[src/rtl/raster_pkg.sv]
// rtl/raster_pkg.sv - opcodes, header layout, FSM states and param-count helper for cmd_packet_decoder
package raster_pkg;

    localparam logic [2:0] OP_CLEAR     = 3'd0;
    localparam logic [2:0] OP_PIXEL     = 3'd1;
    localparam logic [2:0] OP_LINE      = 3'd2;
    localparam logic [2:0] OP_RECT      = 3'd3;
    localparam logic [2:0] OP_FILL      = 3'd4;
    localparam logic [2:0] OP_SET_COLOR = 3'd5;

    localparam int HDR_START_BIT = 7;
    localparam int HDR_OP_MSB    = 6;
    localparam int HDR_OP_LSB    = 4;

    typedef enum logic [1:0] {
        ST_IDLE  = 2'd0,
        ST_PARAM = 2'd1,
        ST_ISSUE = 2'd2
    } state_t;

    function automatic logic op_is_legal(input logic [2:0] op);
        return op <= OP_SET_COLOR;
    endfunction

    function automatic logic [1:0] param_bytes(input logic [2:0] op);
        case (op)
            OP_PIXEL, OP_SET_COLOR:    return 2'd1;
            OP_LINE, OP_RECT, OP_FILL: return 2'd2;
            default:                   return 2'd0;
        endcase
    endfunction

endpackage

[src/rtl/cmd_packet_decoder_if.sv]
// rtl/cmd_packet_decoder_if.sv - byte input stream and decoded command output bundle
interface cmd_packet_decoder_if #(
    parameter int COORD_W = 3,
    parameter int COLOR_W = 4
);
    logic [7:0]         in_data;
    logic               in_valid;
    logic               in_ready;

    logic [2:0]         cmd_op;
    logic [COORD_W-1:0] cmd_x1;
    logic [COORD_W-1:0] cmd_y1;
    logic [COORD_W-1:0] cmd_x2;
    logic [COORD_W-1:0] cmd_y2;
    logic [COLOR_W-1:0] cmd_color;
    logic               cmd_valid;
    logic               cmd_ready;

    // slave: the decoder; master: host byte source plus draw engine
    modport slave (
        input  in_data, in_valid, cmd_ready,
        output in_ready, cmd_op, cmd_x1, cmd_y1, cmd_x2, cmd_y2, cmd_color, cmd_valid
    );

    modport master (
        output in_data, in_valid, cmd_ready,
        input  in_ready, cmd_op, cmd_x1, cmd_y1, cmd_x2, cmd_y2, cmd_color, cmd_valid
    );
endinterface

[src/rtl/cmd_watchdog.sv]
// rtl/cmd_watchdog.sv - mid-packet idle counter, pulses o_expire after TIMEOUT_CYCLES idle cycles
module cmd_watchdog #(
    parameter int TIMEOUT_CYCLES = 255
) (
    input  logic clk,
    input  logic rst_n,
    input  logic i_en,
    input  logic i_kick,
    output logic o_expire
);
    localparam int CW = $clog2(TIMEOUT_CYCLES + 1);

    logic [CW-1:0] r_cnt;

    assign o_expire = i_en && !i_kick && (r_cnt == CW'(TIMEOUT_CYCLES - 1));

    always_ff @(posedge clk or negedge rst_n) begin
        if (!rst_n) begin
            r_cnt <= '0;
        end else if (!i_en || i_kick || o_expire) begin
            r_cnt <= '0;
        end else begin
            r_cnt <= r_cnt + CW'(1);
        end
    end
endmodule

[src/rtl/cmd_packet_decoder.sv]
// rtl/cmd_packet_decoder.sv - assembles header+param byte packets into range-checked draw commands
// Optional mid-packet timeout enabled by defining CMD_DECODER_TIMEOUT_EN.
module cmd_packet_decoder
    import raster_pkg::*;
#(
    parameter int COORD_W        = 3,
    parameter int COLOR_W        = 4,
    parameter int TIMEOUT_CYCLES = 255
) (
    input  logic                 clk,
    input  logic                 rst_n,
    cmd_packet_decoder_if.slave  bus,
    output logic                 busy,
    output logic                 err_illegal,
    output logic                 err_range,
    output logic                 err_timeout
);
    localparam logic [3:0] COORD_MAX = 4'((1 << COORD_W) - 1);

    state_t             r_state;
    state_t             w_state_nxt;
    logic [2:0]         r_op;
    logic [1:0]         r_cnt;
    logic [COORD_W-1:0] r_p0_hi;
    logic [COORD_W-1:0] r_p0_lo;
    logic [2:0]         r_cmd_op;
    logic [COORD_W-1:0] r_x1;
    logic [COORD_W-1:0] r_y1;
    logic [COORD_W-1:0] r_x2;
    logic [COORD_W-1:0] r_y2;
    logic [COLOR_W-1:0] r_color;
    logic               r_err_illegal;
    logic               r_err_range;

    logic       w_in_fire;
    logic       w_hdr_start;
    logic [2:0] w_hdr_op;
    logic [3:0] w_hi;
    logic [3:0] w_lo;
    logic       w_last;
    logic       w_coord_bad;
    logic       w_size_bad;
    logic       w_range_err;
    logic       w_wd_expire;
    logic       w_load_hdr;
    logic       w_save_p0;
    logic       w_commit;
    logic       w_commit_clear;
    logic       w_set_illegal;
    logic       w_set_range;

    assign w_in_fire   = bus.in_valid && bus.in_ready;
    assign w_hdr_start = bus.in_data[HDR_START_BIT];
    assign w_hdr_op    = bus.in_data[HDR_OP_MSB:HDR_OP_LSB];
    assign w_hi        = bus.in_data[7:4];
    assign w_lo        = bus.in_data[3:0];
    assign w_last      = (r_cnt == 2'd1);

    // Colour bytes are never range-checked; width/height only exist on the last RECT/FILL byte
    assign w_coord_bad = (w_hi > COORD_MAX) || (w_lo > COORD_MAX);
    assign w_size_bad  = ((r_op == OP_RECT) || (r_op == OP_FILL)) && w_last &&
                         ((w_hi == 4'd0) || (w_lo == 4'd0));
    assign w_range_err = (r_op != OP_SET_COLOR) && (w_coord_bad || w_size_bad);

`ifdef CMD_DECODER_TIMEOUT_EN
    logic r_err_timeout;

    cmd_watchdog #(
        .TIMEOUT_CYCLES(TIMEOUT_CYCLES)
    ) u_watchdog (
        .clk      (clk),
        .rst_n    (rst_n),
        .i_en     (r_state == ST_PARAM),
        .i_kick   (w_in_fire),
        .o_expire (w_wd_expire)
    );

    always_ff @(posedge clk or negedge rst_n) begin
        if (!rst_n) begin
            r_err_timeout <= 1'b0;
        end else begin
            r_err_timeout <= w_wd_expire;
        end
    end

    assign err_timeout = r_err_timeout;
`else
    assign w_wd_expire = 1'b0;
    assign err_timeout = 1'b0;
`endif

    always_ff @(posedge clk or negedge rst_n) begin
        if (!rst_n) begin
            r_state <= ST_IDLE;
        end else begin
            r_state <= w_state_nxt;
        end
    end

    always_comb begin
        w_state_nxt    = r_state;
        w_load_hdr     = 1'b0;
        w_save_p0      = 1'b0;
        w_commit       = 1'b0;
        w_commit_clear = 1'b0;
        w_set_illegal  = 1'b0;
        w_set_range    = 1'b0;
        case (r_state)
            ST_IDLE: begin
                if (w_in_fire && w_hdr_start) begin
                    if (!op_is_legal(w_hdr_op)) begin
                        w_set_illegal = 1'b1;
                    end else if (param_bytes(w_hdr_op) == 2'd0) begin
                        w_load_hdr     = 1'b1;
                        w_commit_clear = 1'b1;
                        w_state_nxt    = ST_ISSUE;
                    end else begin
                        w_load_hdr  = 1'b1;
                        w_state_nxt = ST_PARAM;
                    end
                end
            end
            ST_PARAM: begin
                if (w_in_fire) begin
                    if (w_range_err) begin
                        w_set_range = 1'b1;
                        w_state_nxt = ST_IDLE;
                    end else if (w_last) begin
                        w_commit    = 1'b1;
                        w_state_nxt = ST_ISSUE;
                    end else begin
                        w_save_p0 = 1'b1;
                    end
                end else if (w_wd_expire) begin
                    w_state_nxt = ST_IDLE;
                end
            end
            ST_ISSUE: begin
                if (bus.cmd_ready) begin
                    w_state_nxt = ST_IDLE;
                end
            end
            default: w_state_nxt = ST_IDLE;
        endcase
    end

    always_ff @(posedge clk or negedge rst_n) begin
        if (!rst_n) begin
            r_op          <= OP_CLEAR;
            r_cnt         <= 2'd0;
            r_p0_hi       <= '0;
            r_p0_lo       <= '0;
            r_err_illegal <= 1'b0;
            r_err_range   <= 1'b0;
        end else begin
            r_err_illegal <= w_set_illegal;
            r_err_range   <= w_set_range;
            if (w_load_hdr) begin
                r_op  <= w_hdr_op;
                r_cnt <= param_bytes(w_hdr_op);
            end else if (w_save_p0) begin
                r_cnt   <= r_cnt - 2'd1;
                r_p0_hi <= w_hi[COORD_W-1:0];
                r_p0_lo <= w_lo[COORD_W-1:0];
            end
        end
    end

    // Output fields only change on a clean packet, so dropped packets leave them untouched
    always_ff @(posedge clk or negedge rst_n) begin
        if (!rst_n) begin
            r_cmd_op <= OP_CLEAR;
            r_x1     <= '0;
            r_y1     <= '0;
            r_x2     <= '0;
            r_y2     <= '0;
            r_color  <= '0;
        end else if (w_commit_clear) begin
            r_cmd_op <= OP_CLEAR;
        end else if (w_commit) begin
            r_cmd_op <= r_op;
            case (r_op)
                OP_PIXEL: begin
                    r_x1 <= w_hi[COORD_W-1:0];
                    r_y1 <= w_lo[COORD_W-1:0];
                end
                OP_SET_COLOR: begin
                    r_color <= bus.in_data[COLOR_W-1:0];
                end
                default: begin
                    r_x1 <= r_p0_hi;
                    r_y1 <= r_p0_lo;
                    r_x2 <= w_hi[COORD_W-1:0];
                    r_y2 <= w_lo[COORD_W-1:0];
                end
            endcase
        end
    end

    assign bus.in_ready  = (r_state != ST_ISSUE);
    assign bus.cmd_valid = (r_state == ST_ISSUE);
    assign bus.cmd_op    = r_cmd_op;
    assign bus.cmd_x1    = r_x1;
    assign bus.cmd_y1    = r_y1;
    assign bus.cmd_x2    = r_x2;
    assign bus.cmd_y2    = r_y2;
    assign bus.cmd_color = r_color;
    assign busy          = (r_state != ST_IDLE);
    assign err_illegal   = r_err_illegal;
    assign err_range     = r_err_range;
endmodule

[src/flat_wrapper.sv]
// flat-port wrapper written by rule: the top's interface ports become plain ports
module cmd_packet_decoder_flat import raster_pkg::*;
#(
    parameter int COORD_W        = 3,
    parameter int COLOR_W        = 4,
    parameter int TIMEOUT_CYCLES = 255
)
  (clk, rst_n, busy, err_illegal, err_range, err_timeout, bus_in_data, bus_in_valid, bus_cmd_ready, bus_in_ready, bus_cmd_op, bus_cmd_x1, bus_cmd_y1, bus_cmd_x2, bus_cmd_y2, bus_cmd_color, bus_cmd_valid);
  cmd_packet_decoder_if #(.COORD_W(COORD_W), .COLOR_W(COLOR_W)) bus_i ();
  input  logic clk;
  input  logic rst_n;
  output logic busy;
  output logic err_illegal;
  output logic err_range;
  output logic err_timeout;
  input wire logic [$bits(bus_i.in_data)-1:0] bus_in_data;
  input wire logic [$bits(bus_i.in_valid)-1:0] bus_in_valid;
  input wire logic [$bits(bus_i.cmd_ready)-1:0] bus_cmd_ready;
  output wire logic [$bits(bus_i.in_ready)-1:0] bus_in_ready;
  output wire logic [$bits(bus_i.cmd_op)-1:0] bus_cmd_op;
  output wire logic [$bits(bus_i.cmd_x1)-1:0] bus_cmd_x1;
  output wire logic [$bits(bus_i.cmd_y1)-1:0] bus_cmd_y1;
  output wire logic [$bits(bus_i.cmd_x2)-1:0] bus_cmd_x2;
  output wire logic [$bits(bus_i.cmd_y2)-1:0] bus_cmd_y2;
  output wire logic [$bits(bus_i.cmd_color)-1:0] bus_cmd_color;
  output wire logic [$bits(bus_i.cmd_valid)-1:0] bus_cmd_valid;
  assign bus_i.in_data = bus_in_data;
  assign bus_i.in_valid = bus_in_valid;
  assign bus_i.cmd_ready = bus_cmd_ready;
  assign bus_in_ready = bus_i.in_ready;
  assign bus_cmd_op = bus_i.cmd_op;
  assign bus_cmd_x1 = bus_i.cmd_x1;
  assign bus_cmd_y1 = bus_i.cmd_y1;
  assign bus_cmd_x2 = bus_i.cmd_x2;
  assign bus_cmd_y2 = bus_i.cmd_y2;
  assign bus_cmd_color = bus_i.cmd_color;
  assign bus_cmd_valid = bus_i.cmd_valid;
  cmd_packet_decoder #(.COORD_W(COORD_W), .COLOR_W(COLOR_W), .TIMEOUT_CYCLES(TIMEOUT_CYCLES)) u_core (.clk(clk), .rst_n(rst_n), .bus(bus_i), .busy(busy), .err_illegal(err_illegal), .err_range(err_range), .err_timeout(err_timeout));
endmodule
[config.mk]
export PLATFORM = asap7
export DESIGN_NAME = cmd_packet_decoder_flat
export DESIGN_NICKNAME = d
export VERILOG_FILES = /design/src/rtl/raster_pkg.sv /design/src/rtl/cmd_packet_decoder_if.sv /design/src/rtl/cmd_watchdog.sv /design/src/rtl/cmd_packet_decoder.sv /design/src/flat_wrapper.sv
export SDC_FILE = /design/constraint.sdc
export NUM_CORES = 1
export LEC_CHECK = 0
export BUFFER_PORTS_ARGS = -buffer_cell BUFx4_ASAP7_75t_R
export CAP_MARGIN = 40
export CORE_ASPECT_RATIO = 1.2
export CORE_UTILIZATION = 50
export CORNER = BC
export CTS_CLUSTER_SIZE = 8
export DETAILED_ROUTE_END_ITERATION = 7
export HOLD_SLACK_MARGIN = 2.0
export PLACE_DENSITY = 0.82
export SYNTH_ARGS = -nofsm -noshare
export SYNTH_HDL_FRONTEND = slang
export SYNTH_SLANG_ARGS = --single-unit
[constraint.sdc]
# times in ps, capacitances in fF
create_clock -name clk -period 420 [get_ports clk]
set_input_delay 63 -clock clk [delete_from_list [all_inputs] [get_ports clk]]
set_output_delay 63 -clock clk [all_outputs]
set_load 5 [all_outputs]
==> results of run 1 <==
[stage by stage]
| step | area (um^2) | setup WS [ps] | hold slack, ps | power, mW | util [%] |
|---|---|---|---|---|---|
| floorplan | 29.5 | 231 | 42.9 | 0.503 | - |
| global placement | 33.7 | 155 | 43.9 | 0.578 | 61.1 |
| detailed placement | 33.7 | 152 | 44.8 | 0.582 | 61.1 |
| CTS | 34.5 | 171 | 35.3 | 0.667 | 62.6 |
| global route | 34.5 | 160 | 33.0 | 0.687 | 62.6 |
| finish | 34.5 | 170 | 34.1 | 0.664 | 62.6 |
[worst max path at each step]
stage / endpoint / slack, ps / cells past startpoint
3_5_place_dp: u_core.bus.cmd_y1[0] / 152 / 5
5_1_grt: u_core.bus.cmd_op[1] / 160 / 5
3_3_place_gp: u_core.bus.cmd_y1[0] / 155 / 5
2_1_floorplan: u_core.r_state[0] / 231 / 6
6_report: u_core.bus.cmd_op[0] / 170 / 5
4_1_cts: u_core.bus.cmd_op[1] / 171 / 5
[per-layer routing]
| metal | routed length, um | global-route usage [%] | up-vias |
|---|---|---|---|
| M2 | 174 | 15.1 | 1064 |
| M6 | 0 | 0 | 0 |
| M7 | 0 | 0 | - |
| M3 | 252 | 15.3 | 115 |
| M5 | 27 | 3.13 | 0 |
| M4 | 44 | 2.08 | 31 |
| M1 | - | - | 758 |
[registers in the layout (all words and copies together) (netlist names)]
| name | count |
|---|---|
| u_core.bus.cmd_color | 4 |
| u_core.bus.cmd_op | 3 |
| u_core.bus.cmd_x1 | 3 |
| u_core.bus.cmd_x2 | 3 |
| u_core.bus.cmd_y1 | 3 |
| u_core.bus.cmd_y2 | 3 |
| u_core.err_illegal | 1 |
| u_core.err_range | 1 |
| u_core.r_cnt | 2 |
| u_core.r_op | 3 |
| u_core.r_p0_hi | 3 |
| u_core.r_p0_lo | 3 |
| u_core.r_state | 2 |
[cell families (layout without fill, tap and decap cells)]
| group | after synthesis | count (layout) | synth area share [%] |
|---|---|---|---|
| AND/OR/NAND/NOR | 56 | 56 | 20.3 |
| AO/OA/AOI/OAI | 62 | 62 | 23.5 |
| XOR/XNOR | 1 | 1 | 0.573 |
| other | 2 | 35 | 0.312 |
| buffers and inverters | 43 | 75 | 9.32 |
| flip-flops | 34 | 34 | 46.0 |
[final cells by class]
cell class	count	share of cell area (%)
well taps	60	5.07
clock buffers	7	2.41
multi-input cells	119	36.0
flip-flops and latches	34	37.4
tie cells	35	4.44
inverters	33	4.35
repair buffers	35	10.4
[cell usage in the layout, fill, tap and decap left out, types with 2 or more instances in the layout]
cell / instances
NAND2x1: 6
BUFx2: 5
AOI21x1: 6
OR4x1: 7
BUFx12: 2
OA21x2: 16
AND2x2: 6
AO221x1: 3
BUFx4: 35
AND3x1: 3
NOR2x2: 2
INVx1: 29
OA211x2: 7
AO21x1: 22
OAI21x1: 4
NOR2x1: 16
DFFASRHQNx1: 34
TIEHIx1: 34
OR3x1: 7
INVx2: 4
[power groups by stage]
stage	Combinational, mW	Sequential [mW]	Clock [mW]
3_5_place_dp	0.346	0.236	0
3_3_place_gp	0.343	0.235	0
2_1_floorplan	0.277	0.226	0
6_report	0.346	0.231	0.0875
5_1_grt	0.359	0.235	0.0924
4_1_cts	0.347	0.232	0.0885
==> impl_results.md, run 1 <==
- Num CTS Buffers: 5
- Fillers: 318
- Placed insts: 316
- Reg-to-reg critical path endpoint: u_core.bus.cmd_op[0]
- Multi-input gate area: 12.4 um^2
- Leakage: 17.9 nW
- WP data required: 453 ps
- Vias in the first global route: 1923
- Skew-Pair Late Insertion Delay: 37 ps
- Largest cells by area after synthesis: DFFASRHQNx1 (46%), AO21x1 (6.9%), OA21x2 (5.8%), NOR2x1 (5.0%), INVx1 (4.5%)
- Worst hold-check path type: input pin to asynchronous set/reset pin
- CP Cell Sequence: INVx1, OR3x1, AOI221x1, OA211x2, AO221x1
- Yosys cell types: 36
- Seq/Total Area, Yosys: 46.0%
- CP Class: flip-flop to flip-flop
- Initial DRT Pass Iterations: 3
- Slowest-stage cell, CP: AOI221x1
- Cell Area, Synth: 28.0 um^2
- CTS HTree Levels: 2
- Top delay family on crit path: compound AO/OA/AOI/OAI gates
- Syn-to-layout area delta: 23.2%
- Crit-path max cell delay: 83 ps
- P_int: 0.405 mW
- Top_reg_cell synth: DFFASRHQNx1
- Global-route wire length before repair: 834 um
- Total core area: 55.1 um^2
- Power share of the sequential group: 34.8%
- Max Cap Viol: 0
- Period utilization: 59.5%
- Final TNS setup: 0 ps
- Count leader, synth: DFFASRHQNx1
- CP startpoint kind: flip-flop
- Syn. warnings: 1
- Post-synthesis cell count: 198
- Clk slew on worst S/H paths: 23 ps
- Initial Util: 50.8%
- Critical Path AT: 283 ps
- CTS Root Buffer Type: BUFx2
- Routed vias/inst: 6.09
- Tmin final: 250 ps
- Gr ovfl total: 0
- Synth top cells by count: DFFASRHQNx1 (34), INVx1 (29), AO21x1 (22)
- Final setup violation count: 0
- Port buffer count: 35
- Top cell type's share of synthesized area: 46.0%
- Antenna Violating Nets Remaining: 0
- Avg Synthesized Cell Area: 0.141 um^2
- Via count: 1968
- DRC: 0
- Share of layout cells above drive strength 1: 32.7%
- DRT iter0 DRCs: 56
- Crit path buf inv count: 1
- Final HPWL DP: 389 um
- Die H: 10.2 um
- Worst reg2reg startpoint: u_core.r_op[1]
- Number of clock sinks: 34
- Pwr Density: 19300 nW/um^2
- Crit. Startpoint: u_core.r_op[1]
- Max VDD drop: 3060 uV
- Clock Tree Buf Depth: 2
- Setup Buffers After CTS: 0
- DR WL/cell: 1.54 um
- Number of cells upsized or downsized after cts: 0
- Final WL: 499 um
- Fmax: 4000 MHz
- Die W: 8.83 um
- R2r setup slk: 170 ps
- N_diodes: 0
- Top Ports: 37
- Register area: 12.9 um^2
- Status: finished, final reports clean
- Die ar.: 90.1 um^2
- Worst Setup End Kind: flip-flop
- # nets final: 275
- Area leader, netlist: DFFASRHQNx1
- Skew final: 3.03 ps
- Synth Register Bits: 34
- Fin cells: 323
- Final Max Tran Viols: 0
- Rel. slew slack: 38.7%
- Hold Buf Count CTS: 0
- Crit path max fanout: 20
- Combinational fraction of design power: 52.0%
- Net Sw Power: 0.260 mW
- Share of synthesized registers carrying an async set or reset: 100%
- RSZ-0062 raised after global routing: no
- Fin. Hold Viols: 0
- Power share of the clock group: 13.2%
- Largest net degree at the start of global routing: 35
- GPL Wtd Cong: 0.528
- Worst-margin pin slew: 196 ps
- Rows: 30
- R2R depth: 5
- CTS tree: done
- GRT Overall Usage: 7.28%
- Sw Share: 39.1%
No activity file was read; power rests on OpenSTA's default activity.
==> run 2, diff against run 1 <==
Settings changed: ABC_AREA from default to 1, PLACE_DENSITY 0.82 to 0.84.
Clock period 420 ps to 200 ps, I/O delays scaled along.
==> run 2 against run 1 <==
Compared with the run above: total power rose by 130%; critical path type unchanged; cell count rose by 13%; setup slack got worse by 170 ps; clock power rose by 65%; routed wire length fell by 0.60%; critical endpoint is now u_core.r_state[1]; critical path depth rose by 4; highest routed layer unchanged; clock-buffer cell count fell by 1; sequential share of layout area fell by 3.0 points.
==> impl_results.md, run 2 <==
- Status: finished, final reports clean
- Pwr Density: 39900 nW/um^2 (+110%)
- RSZ-0062 raised after global routing: yes
- Avg Synthesized Cell Area: 0.133 um^2 (-6.2%)
- DRT iter0 DRCs: 40 (-29%)
- Final Max Tran Viols: 0 (unchanged)
- R2r setup slk: 2 ps (-168 ps)
- Port buffer count: 35 (unchanged)
- CTS HTree Levels: 2 (unchanged)
- Critical Path AT: 222 ps (-61 ps)
- Post-synthesis cell count: 220 (+11%)
- Final HPWL DP: 385 um (-1.1%)
- Total Power: 1.50 mW (+130%)
- Slowest-stage cell, CP: DFFASRHQNx1
- DRC: 0 (unchanged)
- Max Cap Viol: 0 (unchanged)
- N_diodes: 0 (unchanged)
- GPL Wtd Cong: 0.502 (-5.0%)
- GRT Overall Usage: 6.97% (-0.31 points)
- Total core area: 56.0 um^2 (+1.6%)
- Cell Area, Synth: 29.2 um^2 (+4.2%)
- CP Class: flip-flop to flip-flop
- Worst Setup End Kind: flip-flop
- GRT busiest layer: M2
- Clock Tree Buf Depth: 2 (unchanged)
- Rows: 30 (unchanged)
- Fin. Hold Viols: 0 (unchanged)
- Number of flip-flops under the largest register name: 4 (unchanged)
- Worst-margin pin slew: 74.0 ps (-122 ps)
- GRT M3 Usage: 13.6% (-1.7 points)
- Largest net degree at the start of global routing: 35 (unchanged)
- Final setup violation count: 0 (unchanged)
- Seq/Total Area, Yosys: 44.2% (-1.9 points)
- Min-Delay Endpoint: u_core.err_range
- Die H: 10.4 um (+1.7%)
- Period utilization: 98.8% (+39 points)
- Worst hold slack: 9.03 ps (-25.1 ps)
- Global-route wire length before repair: 835 um (+0.12%)
- CP startpoint kind: flip-flop
- Count leader, synth: INVx1
- Reg-to-reg critical path endpoint: u_core.r_state[1]
- CP Cell Sequence: INVx4, NAND2x2, NAND2x2, NOR2x1, AOI21x1, OAI21x1, NAND2x1, INVx1, NAND2x1
- Fillers: 310 (-2.5%)
- Final WL: 496 um (-0.60%)
- Hold depth: 2
- Gr ovfl total: 0 (unchanged)
- Commonest non-fill, non-tap cell in the layout: INVx1
- Yosys cell types: 28 (-22%)
- Top_reg_cell synth: DFFASRHQNx1
- R2R depth: 9 (+4)
- Syn. warnings: 1 (unchanged)
- Share of layout cells above drive strength 1: 28.6% (-4.1 points)
- CTS tree: done
- Place WS: 7.94 ps (-144 ps)
- CTS Root Buffer Type: BUFx2
- Final TNS setup: 0 ps (unchanged)
- M4 usage: 2.40% (+0.32 points)
- Number of clock sinks: 34 (unchanged)
- Synth top cells by count: INVx1 (39), DFFASRHQNx1 (34), NOR2x1 (30)
- Routed vias/inst: 5.52 (-9.3%)
- Final core utilization: 67.0% (+4.4 points)
- Hold path start: bus_in_valid
- Max VDD drop: 6770 uV (+120%)
- Synth Register Bits: 34 (unchanged)
- Rel. slew slack: 76.9% (+38 points)
- Top Ports: 37 (unchanged)
- Skew-Pair Late Insertion Delay: 37 ps (about the same)
- Most frequent cells in the layout: INVx1 (39), BUFx4 (35), DFFASRHQNx1 (34), TIEHIx1 (34), NOR2x1 (31)
- GRT M2 Usage: 15.0% (-0.045 points)
- Top cell type's share of synthesized area: 44.2% (-1.9 points)
- Largest cells by area after synthesis: DFFASRHQNx1 (44%), NOR2x1 (9.0%), AO21x1 (7.2%), NAND2x1 (6.6%), INVx1 (5.8%)
- # nets final: 316 (+15%)
- Die W: 8.97 um (+1.6%)
- Fmax: 5060 MHz (+26%)
- Worst reg2reg startpoint: u_core.r_op[0]
- Crit path max fanout: 4 (-80%)
- Initial DRT Pass Iterations: 4 (+1)
- Antenna Violating Nets Remaining: 0 (unchanged)
- Clk slew on worst S/H paths: 23 ps (about the same)
- Vias in the first global route: 1960 (+1.9%)
- Initial Util: 52.1% (+1.3 points)
- Leakage: 19.8 nW (+10%)
- Die ar.: 93.1 um^2 (+3.3%)
- Skew final: 2.45 ps (-0.583 ps)
- Share of synthesized registers carrying an async set or reset: 100% (unchanged)
- Num CTS Buffers: 5 (unchanged)
- Crit-path max cell delay: 57 ps (-26 ps)
- WP data required: 225 ps (-228 ps)
- Tmin final: 198 ps (-52.1 ps)
- Setup WS post-layout: 2.33 ps (-168 ps)
- Worst hold-check path type: input pin to flip-flop
- DR WL/cell: 1.36 um (-12%)
- Via count: 2011 (+2.2%)
- Syn-to-layout area delta: 28.5%
- Area leader, netlist: DFFASRHQNx1
run 2: worst max path at each step:
| stage | from | endpoint | cells past startpoint |
|---|---|---|---|
| after global placement | u_core.r_op[0] | u_core.bus.cmd_y2[0] | 8 |
| final | u_core.r_op[0] | u_core.r_state[1] | 9 |
| after global routing | u_core.r_cnt[1] | u_core.r_state[1] | 9 |
| after floorplan | u_core.r_op[0] | u_core.bus.cmd_x2[2] | 9 |
| after CTS | u_core.r_cnt[1] | u_core.bus.cmd_y2[0] | 8 |
| after detailed placement | u_core.r_cnt[1] | u_core.bus.cmd_y2[0] | 8 |
run 2: cell type report:
cell class	count	area, um^2	area share (%)
Clock buffer	6	0.539	1.44
Clock inverter	1	0.0729	0.194
Inverter	42	1.91	5.09
Multi-Input combinational cell	133	13.6	36.2
Sequential cell	34	12.9	34.4
Tap cell	60	1.75	4.66
Tie cell	35	1.53	4.08
Timing Repair Buffer	53	5.25	14.0
run 2: logic make-up (layout without fill, tap and decap cells):
logic type	Yosys count	after routing	share of synthesized area (%)
other	2	35	0.300
DFF	34	34	44.2
buffers and inverters	52	102	10.3
AOI/OAI and AO/OA	50	50	17.7
and+or+nand+nor	82	83	27.5
run 2: repair_timing:
action                                  in CTS  in global routing
hold buffers                                 1                  0
gates resized for setup                      0                  2
hold endpoints to repair                    16                  0
setup buffers                                0                  3
endpoints found under the setup margin       0                  9
run 2: metal layers:
metal	wire length [um]	up-vias
M1	-	811
M7	0	-
M3	251	124
M2	166	1049
M6	0	0
M4	55	27
M5	21	0
run 2: worst max-delay path: cells and delay by family, from the launching register on:
family                 cells  cell delay (ps)
AND/OR/NAND/NOR            5               68
flip-flops                 1               57
AO/OA/AOI/OAI              2               35
buffers and inverters      2               22
run 2: through the flow:
step	instance area [um^2]	instances
2_1_floorplan	30.8	253
3_3_place_gp	36.4	352
3_5_place_dp	36.4	352
4_1_cts	37.0	360
5_1_grt	37.5	364
6_report	37.5	364
run 2: power breakdown:
group,internal [mW],switching [mW]
Sequential,0.414,0.0987
Clock,0.0588,0.0856
Combinational,0.388,0.451
==> run 3, diff against run 2 <==
Settings changed: CTS_BUF_LIST from default to BUFx2_ASAP7_75t_R.
==> run 3 against run 2 <==
Compared with the run above: clock-buffer cell count shrank 1; sequential cell count is the same; total power shrank 1.3%; largest cell class unchanged.
==> impl_results.md, run 3 (synthesis results as in run 2) <==
- CP startpoint kind: flip-flop
- Routed vias/inst: 5.51 (-0.25%)
- Worst-margin pin slew: 74.8 ps (+0.744 ps)
- # nets final: 316 (unchanged)
- Vias in the first global route: 1966 (+0.31%)
- Clock Tree Buf Depth: 2 (unchanged)
- Num CTS Buffers: 5 (unchanged)
- Port buffer count: 35 (unchanged)
- Crit path capture: u_core.r_state[1]
- Die H: 10.4 um (unchanged)
- R2R depth: 9 (unchanged)
- Max Cap Viol: 0 (unchanged)
- Initial DRT Pass Iterations: 4 (unchanged)
- Tmin final: 198 ps (-0.00353 ps)
- M3 WL: 255 um (+1.6%)
- WP data required: 225 ps (about the same)
- Skew final: 2.66 ps (+0.212 ps)
- DR WL/cell: 1.37 um (+0.20%)
- N_diodes: 0 (unchanged)
- Final setup violation count: 0 (unchanged)
- Antenna Violating Nets Remaining: 0 (unchanged)
- Die ar.: 93.1 um^2 (unchanged)
- RSZ-0062 raised after global routing: yes
- Fmax: 5060 MHz (about the same)
- CTS tree: done
- M2 WL: 169 um (+1.8%)
- Largest net degree at the start of global routing: 35 (unchanged)
- CTS Root Buffer Type: BUFx2
- Period utilization: 98.8% (about the same)
- Fin. Hold Viols: 0 (unchanged)
- Crit path max fanout: 4 (unchanged)
- Top Ports: 37 (unchanged)
- Initial Util: 52.1% (unchanged)
- CTS HTree Levels: 2 (unchanged)
- Commonest non-fill, non-tap cell in the layout: INVx1
- Final WL: 497 um (+0.20%)
- Final Max Tran Viols: 0 (unchanged)
- Number of clock sinks: 34 (unchanged)
- Worst reg2reg startpoint: u_core.r_op[0]
- Fin cells: 364 (unchanged)
- Critical Path AT: 223 ps (about the same)
- Number of flip-flops under the largest register name: 4 (unchanged)
- Reg-to-reg critical path endpoint: u_core.r_state[1]
- R2r setup slk: 2 ps (about the same)
- GPL Wtd Cong: 0.502 (unchanged)
- Final TNS setup: 0 ps (unchanged)
- Clk slew on worst S/H paths: 23 ps (about the same)
- DRC: 0 (unchanged)
- Global-route wire length before repair: 833 um (-0.24%)
- Register area: 12.9 um^2 (unchanged)
- DR top layer: M5
- Leakage: 19.5 nW (-1.4%)
- Placed insts: 352 (unchanged)
- Die W: 8.97 um (unchanged)
- Fillers: 311 (+0.32%)
- Share of layout cells above drive strength 1: 28.0% (-0.66 points)
- Syn-to-layout area delta: 27.7%
- Worst Setup End Kind: flip-flop
- CP Class: flip-flop to flip-flop
- Multi-input gate area: 13.5 um^2 (-0.86%)
- Rows: 30 (unchanged)
- Most frequent cells in the layout: INVx1 (39), BUFx4 (35), DFFASRHQNx1 (34), TIEHIx1 (34), NOR2x1 (31)
- Crit. Startpoint: u_core.r_op[0]
- Skew-Pair Late Insertion Delay: 38 ps (about the same)
- Rel. slew slack: 76.6% (-0.23 points)
- Gr ovfl total: 0 (unchanged)
- DRT iter0 DRCs: 40 (unchanged)
- Final HPWL DP: 385 um (unchanged)
- Worst hold-check path type: input pin to flip-flop
- Status: finished, final reports clean
- GRT Overall Usage: 6.96% (-0.0078 points)
- Max VDD drop: 6760 uV (-0.14%)
- Routed M4 length: 52 um (-5.5%)
- Hold path start: bus_in_valid
- Final core utilization: 66.6% (-0.42 points)
- Pwr Density: 39600 nW/um^2 (-0.71%)
- Via count: 2006 (-0.25%)
- Total core area: 56.0 um^2 (unchanged)
==> run 3: how the worst min path moves through the flow <==
stage	end	cells after the start
floorplan	u_core.bus.cmd_color[0]	0
global placement	u_core.bus.cmd_op[2]	1
detailed placement	u_core.bus.cmd_op[2]	1
CTS	u_core.err_range	2
global route	u_core.err_range	2
finish	u_core.err_range	2
==> run 3: routing by layer <==
| metal | up-vias | global-route usage, % |
|---|---|---|
| M1 | 811 | - |
| M2 | 1052 | 15.0 |
| M3 | 117 | 13.6 |
| M4 | 26 | 2.54 |
| M5 | 0 | 3.12 |
| M6 | 0 | 0 |
| M7 | - | 0 |
==> run 3: where the power goes <==
group,internal (mW),leakage (nW),switching [mW],total [mW]
logic,0.388,15.3,0.451,0.838
registers,0.414,3.92,0.0987,0.513
clock network,0.0381,0.299,0.0871,0.125
==> run 3: cell type report <==
| type | count | share of cell area, % |
|---|---|---|
| clock buffer | 5 | 0.978 |
| clock inverter | 2 | 0.352 |
| inverter | 42 | 5.12 |
| multi-input combinational | 133 | 36.1 |
| sequential | 34 | 34.6 |
| tap | 60 | 4.69 |
| tie | 35 | 4.11 |
| timing repair buffer | 53 | 14.1 |
==> run 3: timing repair <==
action                                 4_1_cts  5_1_grt
hold buffers                                 1        0
endpoints found under the hold margin       19        0
resized for setup                            0        0
setup endpoints to repair                    0        9
setup buffers                                0        3
==> run 3: metrics by stage <==
step | total power [mW] | cell area, um^2 | setup WS, ps | hold WS [ps]
floorplan | 1.13 | 30.8 | -5.32 | 13.1
global placement | 1.33 | 36.4 | 10.2 | 37.5
detailed placement | 1.34 | 36.4 | 7.94 | 37.8
CTS | 1.46 | 36.9 | 4.30 | 7.56
global route | 1.53 | 37.3 | -3.46 | 6.77
finish | 1.48 | 37.3 | 2.34 | 8.74
==> run 3: worst max-delay path, stage by stage (launching register included) <==
cell and delay (ps):
DFFASRHQNx1 58, INVx4 11, NAND2x2 11, NAND2x2 11
NOR2x1 10, AOI21x1 15, OAI21x1 20, NAND2x1 26
INVx1 11, NAND2x1 9
